==> src/rtl/mem_pkg.sv <==
// Shared definitions for the M-stage memory bridge: size codes, FSM states, alignment check.
// Pure declarations; no latency or flow-control behaviour of its own.
package mem_pkg;

    localparam logic [1:0] SZ_BYTE = 2'b00;
    localparam logic [1:0] SZ_HALF = 2'b01;
    localparam logic [1:0] SZ_WORD = 2'b10;

    typedef enum logic [1:0] {
        IDLE = 2'd0,
        REQ  = 2'd1,
        WAIT = 2'd2,
        DONE = 2'd3
    } mem_state_e;

    // Size code 11 is handled as a word access.
    function automatic logic misaligned(input logic [1:0] a, input logic [1:0] sz);
        logic r;
        case (sz)
            SZ_BYTE: r = 1'b0;
            SZ_HALF: r = a[0];
            SZ_WORD: r = |a;
            default: r = |a;
        endcase
        return r;
    endfunction

endpackage

==> src/rtl/mem_load_ext.sv <==
// Load lane select plus sign/zero extension from the latched address and size.
// Purely combinational, zero latency; no flow control.
module mem_load_ext
    import mem_pkg::*;
(
    input  logic [31:0] rdata,
    input  logic [1:0]  addr,
    input  logic [1:0]  size,
    input  logic        sign,
    output logic [31:0] ext
);

    logic [7:0]  w_byte;
    logic [15:0] w_half;

    always_comb begin
        w_byte = rdata[7:0];
        case (addr)
            2'd0: w_byte = rdata[7:0];
            2'd1: w_byte = rdata[15:8];
            2'd2: w_byte = rdata[23:16];
            2'd3: w_byte = rdata[31:24];
            default: w_byte = rdata[7:0];
        endcase
        w_half = addr[1] ? rdata[31:16] : rdata[15:0];

        ext = rdata;
        case (size)
            SZ_BYTE: ext = {{24{sign & w_byte[7]}}, w_byte};
            SZ_HALF: ext = {{16{sign & w_half[15]}}, w_half};
            default: ext = rdata;
        endcase
    end

endmodule

==> src/rtl/data_sram_bridge.sv <==
// M-stage load/store to SRAM-like bus bridge; one transaction per access, min 3 M-stage cycles.
// Stalls the pipeline until data_ok, holds the request until addr_ok, holds the load result until m_adv.
module data_sram_bridge
    import mem_pkg::*;
#(
    parameter int AW = 32,
    parameter int DW = 32
) (
    input  logic          clk,
    input  logic          rst,
    input  logic          mem_en_m,
    input  logic          mem_write_m,
    input  logic [1:0]    mem_size_m,
    input  logic          mem_sign_m,
    input  logic [AW-1:0] alu_out_m,
    input  logic [DW-1:0] write_data_m,
    input  logic          m_adv,
    output logic [DW-1:0] read_data_m,
    output logic          stall_m,
    output logic          addr_err_m,
    output logic          data_req,
    output logic          data_wr,
    output logic [1:0]    data_size,
    output logic [AW-1:0] data_addr,
    output logic [DW-1:0] data_wdata,
    input  logic          data_addr_ok,
    input  logic          data_data_ok,
    input  logic [DW-1:0] data_rdata
);

    mem_state_e    r_state;
    mem_state_e    w_next;
    logic [AW-1:0] r_addr;
    logic [1:0]    r_size;
    logic          r_sign;
    logic          r_wr;
    logic [DW-1:0] r_wdata;
    logic [DW-1:0] r_rdq;

    logic          w_misal;
    logic          w_go;
    logic          w_issue;
    logic [DW-1:0] w_wdata_rep;
    logic [DW-1:0] w_ext;

    assign w_misal    = misaligned(alu_out_m[1:0], mem_size_m);
    assign w_go       = mem_en_m & ~w_misal;
    assign w_issue    = (r_state == IDLE) & w_go;
    assign addr_err_m = mem_en_m & w_misal;
    assign stall_m    = w_go & (r_state != DONE);

    always_comb begin
        case (mem_size_m)
            SZ_BYTE: w_wdata_rep = {4{write_data_m[7:0]}};
            SZ_HALF: w_wdata_rep = {2{write_data_m[15:0]}};
            default: w_wdata_rep = write_data_m;
        endcase
    end

    mem_load_ext u_load_ext (
        .rdata (data_rdata),
        .addr  (r_addr[1:0]),
        .size  (r_size),
        .sign  (r_sign),
        .ext   (w_ext)
    );

    always_ff @(posedge clk or negedge rst) begin
        if (!rst) begin
            r_state <= IDLE;
            r_addr  <= '0;
            r_size  <= '0;
            r_sign  <= 1'b0;
            r_wr    <= 1'b0;
            r_wdata <= '0;
            r_rdq   <= '0;
        end else begin
            r_state <= w_next;
            if (w_issue) begin
                r_addr  <= alu_out_m;
                r_size  <= mem_size_m;
                r_sign  <= mem_sign_m;
                r_wr    <= mem_write_m;
                r_wdata <= w_wdata_rep;
            end
            if ((r_state == WAIT) && data_data_ok && !r_wr) begin
                r_rdq <= w_ext;
            end
        end
    end

    // The IDLE request comes straight from the live inputs so an access can be accepted in cycle 0;
    // afterwards the latched copy keeps the bus fields stable. rst gates data_req so it drops at once.
    always_comb begin
        w_next      = r_state;
        data_req    = 1'b0;
        data_wr     = r_wr;
        data_size   = r_size;
        data_addr   = r_addr;
        data_wdata  = r_wdata;
        read_data_m = '0;
        case (r_state)
            IDLE: begin
                if (w_go) begin
                    data_req   = rst;
                    data_wr    = mem_write_m;
                    data_size  = mem_size_m;
                    data_addr  = alu_out_m;
                    data_wdata = w_wdata_rep;
                    w_next     = data_addr_ok ? WAIT : REQ;
                end
            end
            REQ: begin
                data_req = rst;
                if (data_addr_ok) w_next = WAIT;
            end
            WAIT: begin
                if (data_data_ok) w_next = DONE;
            end
            DONE: begin
                read_data_m = r_rdq;
                if (m_adv) w_next = IDLE;
            end
            default: w_next = IDLE;
        endcase
    end

endmodule
==> config.mk <==
export PLATFORM = asap7
export DESIGN_NAME = data_sram_bridge
export DESIGN_NICKNAME = d
export VERILOG_FILES = /design/src/rtl/mem_pkg.sv /design/src/rtl/mem_load_ext.sv /design/src/rtl/data_sram_bridge.sv
export SDC_FILE = /design/constraint.sdc
export NUM_CORES = 1
export LEC_CHECK = 0
export ABC_AREA = 1
export BUFFER_PORTS_ARGS = -buffer_cell BUFx2_ASAP7_75t_R
export CAP_MARGIN = 15
export CORE_ASPECT_RATIO = 1.2
export CORE_UTILIZATION = 57
export CORNER = TC
export DETAILED_ROUTE_END_ITERATION = 12
export PLACE_DENSITY = 0.88
export SYNTH_ARGS = -nofsm -noshare
export SYNTH_HDL_FRONTEND = slang
export SYNTH_SLANG_ARGS = --single-unit
==> constraint.sdc <==
# times in ps, capacitances in fF
create_clock -name clk -period 820 [get_ports clk]
set_input_delay 82 -clock clk [delete_from_list [all_inputs] [get_ports clk]]
set_output_delay 82 -clock clk [all_outputs]
set_load 5 [all_outputs]
==> summary.txt, run 1 <==
result of the run -> completed
M3 WL -> 921 um
sequential cell fraction of total power -> 32.5%
routed length on M2 -> 560 um
H-tree depth -> 3
part of the power in the clock network -> 8.8%
leakage component of the power -> 0.0673 uW
post-route minimum period -> 532 ps
number of buffers added by the clock tree synthesis step -> 9
post-synth cell types -> 24
largest vdd supply drop -> 0.00393 V
unrepaired setup endpoints after global routing -> false
vertical die dimension -> 15.2 um
Routed WL per cell -> 1.95 um
pre-CTS worst setup slack -> 311 ps
top cell type's share of synthesized area -> 47.0%
post-synth top area cell -> DFFASRHQNx1
Row Count -> 48
capture point of the critical path -> data_addr[23]
average via count per standard cell -> 6.46
Slew HR -> 19.7%
Horiz. Die Dim -> 13.0 um
Area Growth Syn to Fin -> 26.2%
switch share -> 47.1%
type of element launching the critical path -> flop
critical path class -> reg -> out
worst skew pair latency -> 66 ps
Via Count -> 6232
Setup crit end kind -> primary output
clock root buffer -> BUFx4
fraction of final layout cells with drive strength greater than 1 -> 37.7%
num ports -> 208
number of synthesis warnings -> 1
remaining global-route overflow -> 0
count of mapped cells out of synthesis -> 576
Peak Freq -> 1880 MHz
global-route total usage across every layer -> 11.8%
count of port buffers added during placement -> 207
R2R Setup Slk -> 371 ps
clock transition at the registers of the reported paths -> 30 ps
Setup Total Neg Slack -> 0 ps
post-synthesis sequential element count -> 102
antenna fix cells -> 0
cell-internal power -> 499 uW
reg-to-reg critical path startpoint -> r_size[1]$_DFFE_PN0P_
detailed router's first-iteration violation count -> 234
actual slew at the worst max-slew pin -> 257 ps
Final Hold Violating Endpoints -> 0
clock tree from TritonCTS -> built
postcts setup bufs -> 0
antenna-violating nets left -> 0
Detailed Place HPWL -> 1490 um
# hold bufs at CTS -> 0
Logic pwr share -> 58.7%
arrival time of the worst setup path -> 450 ps
routed length on M4 -> 297 um
PnR worst setup slack -> 288 ps
net total in the final layout -> 970
launching instance or port of the critical path -> r_state[1]$_DFFE_PN0P_
core area -> 141 um2
number of max-cap violations -> 0
final setup violation count -> 0
DIE AREA -> 197 um2
number of search-and-repair iterations in the first detailed-routing pass -> 4
clock tree buffer depth -> 2
most area-consuming cells after synthesis -> DFFASRHQNx1 (47%), NOR2x1 (12%), AO21x1 (9.0%), AOI21x1 (8.1%), AND2x2 (6.4%)
Reg2Reg Depth -> 6
effective utilization at floorplan -> 58.2%
Final Slew Violations -> 0
via count of the first global-routing pass -> 6234
largest clock skew in the final design -> 4.79 ps
maximum number of pins on one net before global-route repair -> 134
Resized cells post-CTS -> 0
number of clock sinks seen by CTS -> 102
Avg Cell Area, Syn -> 0.143 um2
switching pwr -> 445 uW
DRC violation count after routing -> 0
post-route clock period utilization -> 64.9%
first-pass GRT wire length -> 3000 um
Final Routed Wirelength -> 1880 um
Post-Syn Area -> 82.3 um2
routability congestion estimate -> 0.582
proportion of synthesized chip area in sequential cells -> 47.0%
ratio of total power to cell area -> 9090 mW/mm2
CP Max Fanout -> 133
worst hold path type -> in -> async
endpoint of the worst-slack reg-to-reg timing path -> r_rdq[24]$_DFFE_PN0P_
data required time at the worst endpoint -> 738 ps
==> metal layers <==
layer / track usage [%] / vias to the layer above / share of wire [%]
M1: - / 2363 / -
M2: 24.0 / 3271 / 30
M3: 23.6 / 492 / 49
M4: 6.58 / 106 / 16
M5: 4.11 / 0 / 5.4
M6: 0 / 0 / 0
M7: 0 / - / 0
==> registers in the layout (all words and copies together) (netlist names) <==
register / flops
r_addr: 32
r_rdq: 32
r_sign: 1
r_size: 2
r_state: 2
r_wdata: 32
r_wr: 1
==> worst min path at each step <==
stage | slack (ps) | end | startpoint
final | 27 | r_rdq[5]$_DFFE_PN0P_ | rst
after global routing | 25 | r_rdq[5]$_DFFE_PN0P_ | rst
after CTS | 27 | r_rdq[5]$_DFFE_PN0P_ | rst
after detailed placement | 69 | r_wdata[29]$_DFFE_PN0P_ | r_wdata[29]$_DFFE_PN0P_
after global placement | 68 | r_wdata[29]$_DFFE_PN0P_ | r_wdata[29]$_DFFE_PN0P_
after floorplan | 61 | r_addr[0]$_DFFE_PN0P_ | rst
==> worst max-delay path: stages (launching register included) <==
cell         delay, ps
DFFASRHQNx1         97
NAND2x1             42
NOR2x2              18
BUFx6f              73
NOR2x1              35
AO21x2              34
BUFx2               30
==> final cells by class <==
type,count,area (um2)
multi-input cells,411,39.2
flip-flops and latches,102,38.7
fillers,683,37.6
repair buffers,211,15.5
tie cells,102,4.46
well taps,96,2.80
inverters,27,1.21
clock buffers,10,1.12
clock inverters,6,0.831
==> per-stage QoR <==
stage                     instances  hold WS (ps)  power [uW]  area [um2]  utilization [%]
after floorplan                 677          60.8         740        86.7                -
after global placement          949          68.2         858         102             72.0
after detailed placement        949          68.6         867         102             72.0
after CTS                       965          27.5         947         104             73.4
after global routing            965          24.8         975         104             73.4
final                           965          27.4         944         104             73.4
==> cells in the mapped netlist <==
library cell	number
TIEHIx1	1
DFFASRHQNx1	102
NOR2x1	113
INVx1	25
NAND3x1	1
AOI21x1	57
NAND2x1	25
BUFx2	19
BUFx6f	4
AO21x2	10
AO22x1	1
AND2x2	60
AOI221x1	2
OAI21x1	5
AOI22x1	1
AND3x1	11
NOR2x2	2
INVx2	2
OA21x2	27
BUFx3	7
BUFx4f	5
AOI211x1	4
AO21x1	85
OR3x1	7
==> power groups by stage <==
stage / logic [uW] / clock network [uW] / registers, uW
after global routing: 576 / 87.6 / 311
after CTS: 556 / 83.7 / 307
after global placement: 547 / 0 / 311
after detailed placement: 554 / 0 / 312
after floorplan: 440 / 0 / 300
final: 554 / 82.9 / 307
==> layout by cell type, fill, tap and decap left out, types with 4 or more instances in the layout <==
cell and count:
AO21x2 10, BUFx2 206, NAND2x1 25, BUFx3 4, OA21x2 27, AOI211x1 4, NOR2x1 113, AOI21x1 57
OR3x1 7, DFFASRHQNx1 102, AO21x1 85, AND2x2 60, OAI21x1 5, TIEHIx1 102, AND3x1 11, BUFx4 9
INVx1 25
==> logic make-up after synthesis <==
kind of cell	share of synthesized area (%)
AND/OR/NAND/NOR	23.5
buffers and inverters	5.32
other	0.0532
flip-flops	47.0
AO/OA/AOI/OAI	24.1
No activity file was read; power rests on OpenSTA's default activity.
==> inputs of run 2 (changes only) <==
--- a/config.mk
+++ b/config.mk
@@ -9,10 +9,10 @@
 export BUFFER_PORTS_ARGS = -buffer_cell BUFx2_ASAP7_75t_R
 export CAP_MARGIN = 15
 export CORE_ASPECT_RATIO = 1.2
-export CORE_UTILIZATION = 57
+export CORE_UTILIZATION = 53
 export CORNER = TC
 export DETAILED_ROUTE_END_ITERATION = 12
-export PLACE_DENSITY = 0.88
+export PLACE_DENSITY = 0.83
 export SYNTH_ARGS = -nofsm -noshare
 export SYNTH_HDL_FRONTEND = slang
 export SYNTH_SLANG_ARGS = --single-unit
==> constraint.sdc (replaced) <==
# times in ps, capacitances in fF
create_clock -name clk -period 510 [get_ports clk]
set_input_delay 51 -clock clk [delete_from_list [all_inputs] [get_ports clk]]
set_output_delay 51 -clock clk [all_outputs]
set_load 5 [all_outputs]
==> run 2 against run 1 <==
Effect of this change:
- the flow now finishes with violations (hold timing)
- clock-buffer cell count is 1 higher
- worst hold slack got worse by 28 ps
- clock skew shrank 0.59 ps
- combinational power increased by 63%
- critical endpoint is now data_addr[22]
- largest power group unchanged
- highest routed layer unchanged
==> summary.txt, run 2 (same netlist as run 1, synthesis figures left out) <==
result of the run -> finished with violations
postcts setup bufs -> 0 (unchanged)
first-pass GRT wire length -> 3010 um (about the same)
Row Count -> 50 (+4.2%)
worst hold path type -> in -> async
Power Total -> 1520 uW (+61%)
vertical die dimension -> 15.6 um (+3.2%)
effective utilization at floorplan -> 53.7% (-4.5 points)
post-route minimum period -> 457 ps
via count of the first global-routing pass -> 6195 (-0.63%)
Register Area -> 38.7 um2 (unchanged)
detailed router's first-iteration violation count -> 176 (-25%)
largest clock skew in the final design -> 4.20 ps (-0.588 ps)
Setup Total Neg Slack -> 0 ps (unchanged)
global-route M3 utilization -> 22.1% (-1.5 points)
Reg2Reg Depth -> 7 (+1)
switching pwr -> 712 uW (+60%)
capture point of the critical path -> data_addr[22]
antenna-violating nets left -> 0 (unchanged)
Routed WL per cell -> 1.94 um (-0.28%)
clock transition at the registers of the reported paths -> 28 ps (-2 ps)
core area -> 153 um2 (+8.3%)
worst hold margin -> -0.192 ps (-27.6 ps)
global-route layer with the greatest usage -> M2
pre-CTS worst setup slack -> 113 ps (-198 ps)
Final Hold Violating Endpoints -> 1 (+1)
DIE AREA -> 209 um2 (+6.4%)
largest registers -> r_addr: 32 flops, r_rdq: 32 flops, r_wdata: 32 flops
post-route clock period utilization -> 89.7%
Detailed Place HPWL -> 1480 um (-0.89%)
number of buffers added by the clock tree synthesis step -> 9 (unchanged)
number of clock sinks seen by CTS -> 102 (unchanged)
area taken by multi-input logic gates -> 39.2 um2 (unchanged)
switch share -> 46.9% (-0.25 points)
H-tree depth -> 3 (unchanged)
Horiz. Die Dim -> 13.4 um (+3.1%)
actual slew at the worst max-slew pin -> 214 ps (-42.8 ps)
net total in the final layout -> 999 (+3.0%)
Slew HR -> 33.1% (+13 points)
global-route total usage across every layer -> 11.2% (-0.63 points)
Area Growth Syn to Fin -> 28.8%
largest vdd supply drop -> 0.00346 V (-12%)
violated checks -> hold timing
most common cell after layout, fill and taps aside -> BUFx2
cell-internal power -> 806 uW (+62%)
critical path class -> reg -> out
leakage component of the power -> 0.0696 uW (+3.3%)
Logic pwr share -> 59.5% (+0.8 points)
remaining global-route overflow -> 0 (unchanged)
top library cells by usage in the layout, fill and taps aside -> BUFx2 (233), NOR2x1 (113), DFFASRHQNx1 (102), TIEHIx1 (102), AO21x1 (85)
arrival time of the worst setup path -> 406 ps (-44 ps)
M4 capacity usage during global routing -> 4.81% (-1.8 points)
Peak Freq -> 2190 MHz
Final Routed Wirelength -> 1940 um (+3.0%)
ratio of total power to cell area -> 14300 mW/mm2 (+57%)
R2R Setup Slk -> 111 ps (-260 ps)
Fillers -> 791 (+16%)
CP Max Fanout -> 85 (-36%)
average via count per standard cell -> 6.49 (+0.44%)
Setup crit end kind -> primary output
DRC violation count after routing -> 0 (unchanged)
worst skew pair latency -> 66 ps (about the same)
routability congestion estimate -> 0.576 (-1.2%)
type of element launching the critical path -> flop
maximum number of pins on one net before global-route repair -> 86 (-36%)
PnR worst setup slack -> 52.7 ps (-235 ps)
Final Instance Area -> 106 um2 (+2.1%)
sequential cell fraction of total power -> 32.2% (-0.3 points)
reg-to-reg critical path startpoint -> r_size[1]$_DFFE_PN0P_
unrepaired setup endpoints after global routing -> false
number of search-and-repair iterations in the first detailed-routing pass -> 4 (unchanged)
final setup violation count -> 0 (unchanged)
data required time at the worst endpoint -> 459 ps (-279 ps)
launching instance or port of the critical path -> r_state[1]$_DFFE_PN0P_
GR M2 Demand/Resource -> 23.7% (-0.32 points)
Via Count -> 6467 (+3.8%)
placed cell areas -> 102 um2 (+0.49%)
count of port buffers added during placement -> 207 (unchanged)
fraction of final layout cells with drive strength greater than 1 -> 39.7% (+1.9 points)
part of the power in the clock network -> 8.3% (-0.5 points)
clock tree from TritonCTS -> built
Final Slew Violations -> 0 (unchanged)
clock root buffer -> BUFx4
antenna fix cells -> 0 (unchanged)
number of max-cap violations -> 0 (unchanged)
num ports -> 208 (unchanged)
clock tree buffer depth -> 2 (unchanged)
endpoint of the worst-slack reg-to-reg timing path -> r_rdq[22]$_DFFE_PN0P_
## run 2: cell types whose count changed in the layout (fill, tap and decap cells not counted), sizes merged
cell and change:
BUF +30, INV -2
## run 2: layout make-up
class                           instances  area share (%)
Multi-Input combinational cell        411            37.0
Tap cell                              100            2.75
Timing Repair Buffer                  240            16.8
Inverter                               27            1.14
Clock buffer                           11            1.13
Sequential cell                       102            36.5
Tie cell                              102            4.21
Clock inverter                          4           0.537
## run 2: how the worst min path moves through the flow
stage	end	depth (start not counted)	startpoint
global route	r_addr[4]$_DFFE_PN0P_	2	alu_out_m[4]
global placement	r_wdata[29]$_DFFE_PN0P_	2	r_wdata[29]$_DFFE_PN0P_
detailed placement	r_wdata[28]$_DFFE_PN0P_	2	r_wdata[28]$_DFFE_PN0P_
floorplan	r_addr[0]$_DFFE_PN0P_	0	rst
CTS	r_addr[13]$_DFFE_PN0P_	2	alu_out_m[13]
finish	r_addr[6]$_DFFE_PN0P_	1	rst
## run 2: power groups by stage
stage / clock (uW) / sequential, uW / combinational [uW]
floorplan: 0 / 482 / 708
global placement: 0 / 495 / 889
detailed placement: 0 / 497 / 898
CTS: 127 / 489 / 902
global route: 134 / 496 / 938
finish: 126 / 489 / 903
## run 2: worst max-delay path: stages, from the launching register on
cell	delay [ps]
DFFASRHQNx1	95
NAND2x1	51
NOR2x2	25
BUFx10	40
NOR2x1	27
AO21x2	25
BUFx2	29
## run 2: repair_timing
item	4_1_cts	5_1_grt
resized for setup	0	0
hold buffers	1	25
hold endpoints to repair	1	25
## run 2: routing by layer
| layer | vias up | part of all wire [%] | wire, um |
|---|---|---|---|
| M5 | 0 | 4.8 | 93 |
| M7 | - | 0 | 0 |
| M6 | 0 | 0 | 0 |
| M3 | 521 | 49 | 954 |
| M2 | 3421 | 31 | 609 |
| M1 | 2420 | - | - |
| M4 | 105 | 14 | 280 |
## run 2: metrics by stage
stage                     util (%)  cells
after floorplan                  -    677
after detailed placement      66.8    956
after CTS                     68.0    972
final                         69.2    997
after global placement        66.8    956
after global routing          69.2    997
==> inputs of run 3 (changes only) <==
--- a/config.mk
+++ b/config.mk
@@ -6,12 +6,14 @@
 export NUM_CORES = 1
 export LEC_CHECK = 0
 export ABC_AREA = 1
+export ABC_CLOCK_PERIOD_IN_PS = 510
 export BUFFER_PORTS_ARGS = -buffer_cell BUFx2_ASAP7_75t_R
 export CAP_MARGIN = 15
 export CORE_ASPECT_RATIO = 1.2
 export CORE_UTILIZATION = 53
 export CORNER = TC
 export DETAILED_ROUTE_END_ITERATION = 12
+export MAX_ROUTING_LAYER = M5
 export PLACE_DENSITY = 0.83
 export SYNTH_ARGS = -nofsm -noshare
 export SYNTH_HDL_FRONTEND = slang
==> run 3 against run 2 <==
Effect of this change:
- wire length grew 0.57%
- highest routed layer unchanged
- largest cell class unchanged
- core utilization grew 0.19 points
- register-to-register slack gained 3 ps
- setup slack gained 15 ps
- the flow now finishes without violations
- critical path type unchanged
- largest power group unchanged
==> summary.txt, run 3 (same netlist as run 1, synthesis figures left out) <==
result of the run -> completed
net total in the final layout -> 1003 (+0.40%)
number of buffers added by the clock tree synthesis step -> 9 (unchanged)
Final Hold Violating Endpoints -> 0 (-1)
most common cell after layout, fill and taps aside -> BUFx2
Row Count -> 50 (unchanged)
Routed WL per cell -> 1.95 um (+0.17%)
number of search-and-repair iterations in the first detailed-routing pass -> 4 (unchanged)
detailed router's first-iteration violation count -> 211 (+20%)
antenna-violating nets left -> 0 (unchanged)
num ports -> 208 (unchanged)
clock tree buffer depth -> 2 (unchanged)
postcts setup bufs -> 0 (unchanged)
antenna fix cells -> 0 (unchanged)
fraction of final layout cells with drive strength greater than 1 -> 40.0% (+0.27 points)
vertical die dimension -> 15.6 um (unchanged)
count of port buffers added during placement -> 207 (unchanged)
Post-Place Cells -> 956 (unchanged)
Setup Total Neg Slack -> 0 ps (unchanged)
clock transition at the registers of the reported paths -> 28 ps (about the same)
final design utilization -> 69.4% (+0.19 points)
first-pass GRT wire length -> 3010 um (unchanged)
arrival time of the worst setup path -> 391 ps (-15 ps)
critical path class -> reg -> out
Area Growth Syn to Fin -> 29.2%
Resized cells post-CTS -> 0 (unchanged)
maximum number of pins on one net before global-route repair -> 86 (unchanged)
actual slew at the worst max-slew pin -> 219 ps (+4.93 ps)
Final Slew Violations -> 0 (unchanged)
routability congestion estimate -> 0.606 (+5.2%)
average via count per standard cell -> 6.46 (-0.45%)
final setup violation count -> 0 (unchanged)
M3 WL -> 949 um (-0.52%)
largest registers -> r_addr: 32 flops, r_rdq: 32 flops, r_wdata: 32 flops
worst hold path type -> in -> async
Peak Freq -> 2260 MHz (+3.4%)
clock tree from TritonCTS -> built
worst skew pair latency -> 67 ps (about the same)
unrepaired setup endpoints after global routing -> false
Final Routed Wirelength -> 1950 um (+0.57%)
clock root buffer -> BUFx4
number of clock sinks seen by CTS -> 102 (unchanged)
top library cells by usage in the layout, fill and taps aside -> BUFx2 (237), NOR2x1 (113), DFFASRHQNx1 (102), TIEHIx1 (102), AO21x1 (85)
Detailed Place HPWL -> 1480 um (+0.54%)
via count of the first global-routing pass -> 6214 (+0.31%)
type of element launching the critical path -> flop
Via Count -> 6464 (-0.046%)
post-route minimum period -> 442 ps (-14.9 ps)
ratio of total power to cell area -> 14300 mW/mm2 (-0.19%)
number of max-cap violations -> 0 (unchanged)
core area -> 153 um2 (unchanged)
CP Max Fanout -> 85 (unchanged)
DRC violation count after routing -> 0 (unchanged)
Non-Filler Instances -> 1001 (+0.40%)
routed length on M4 -> 246 um (-12%)
worst hold margin -> 1.73 ps (+1.92 ps)
data required time at the worst endpoint -> 459 ps (about the same)
Horiz. Die Dim -> 13.4 um (unchanged)
largest clock skew in the final design -> 4.24 ps (+0.0399 ps)
Fillers -> 804 (+1.6%)
post-route clock period utilization -> 86.7% (-2.9 points)
largest vdd supply drop -> 0.00306 V (-12%)
effective utilization at floorplan -> 53.7% (unchanged)
Setup crit end kind -> primary output
remaining global-route overflow -> 0 (unchanged)
global-route total usage across every layer -> 14.7% (+3.6 points)
routed length on M2 -> 649 um (+6.6%)
leakage component of the power -> 0.0698 uW (+0.39%)
DIE AREA -> 209 um2 (unchanged)
H-tree depth -> 3 (unchanged)
Slew HR -> 31.5% (-1.5 points)
## run 3: area by class of cell
type	instances	area [um2]	area share [%]
Clock inverter	4	0.569	0.535
Tap cell	100	2.92	2.74
Sequential cell	102	38.7	36.4
Clock buffer	11	1.20	1.12
Timing Repair Buffer	244	18.1	17.0
Inverter	27	1.21	1.14
Multi-Input combinational cell	411	39.2	36.9
Tie cell	102	4.46	4.20
## run 3: report_power, final
group / internal [uW] / total (uW) / switching, uW
Sequential: 413 / 489 / 75.9
Clock: 46.3 / 126 / 79.4
Combinational: 347 / 904 / 557
## run 3: worst max-delay path: stages, from the launching register on
cell,delay (ps)
DFFASRHQNx1,95
NAND2x1,51
NOR2x2,25
BUFx10,41
AO21x2,49
BUFx2,29
## run 3: path summary, 6_finish.rpt
kind / start / end / slack (ps) / cells past startpoint
setup reg to reg: r_size[1]$_DFFE_PN0P_ / r_rdq[29]$_DFFE_PN0P_ / 114 / 7
max in group asynchronous: rst / r_addr[29]$_DFFE_PN0P_ / 366 / 2
setup / recovery: r_state[1]$_DFFE_PN0P_ / data_addr[21] / 68 / 5
hold reg to reg: r_wdata[28]$_DFFE_PN0P_ / r_wdata[28]$_DFFE_PN0P_ / 67 / 2
min in group clk: alu_out_m[7] / r_addr[7]$_DFFE_PN0P_ / 4 / 2
hold / removal: rst / r_addr[6]$_DFFE_PN0P_ / 2 / 1
## run 3: metal layers
metal  GRT usage (%)  part of all wire (%)  vias to the layer above
M7                 -                     0                        -
M6                 -                     0                        0
M5              4.62                   5.2                        0
M4              4.12                    13                      105
M3              22.1                    49                      536
M2              24.9                    33                     3395
M1                 -                     -                     2428
## run 3: timing repair
| action | in CTS | in global routing |
|---|---|---|
| endpoints found under the hold margin | 1 | 29 |
| hold buffers | 1 | 29 |
| endpoints found under the setup margin | 0 | 0 |
## run 3: stage by stage
| step | power, uW | instance area [um2] | setup slack [ps] |
|---|---|---|---|
| floorplan | 1190 | 86.7 | 203 |
| global placement | 1380 | 102 | 120 |
| detailed placement | 1400 | 102 | 114 |
| CTS | 1520 | 104 | 82.7 |
| global route | 1570 | 106 | 46.2 |
| finish | 1520 | 106 | 67.6 |
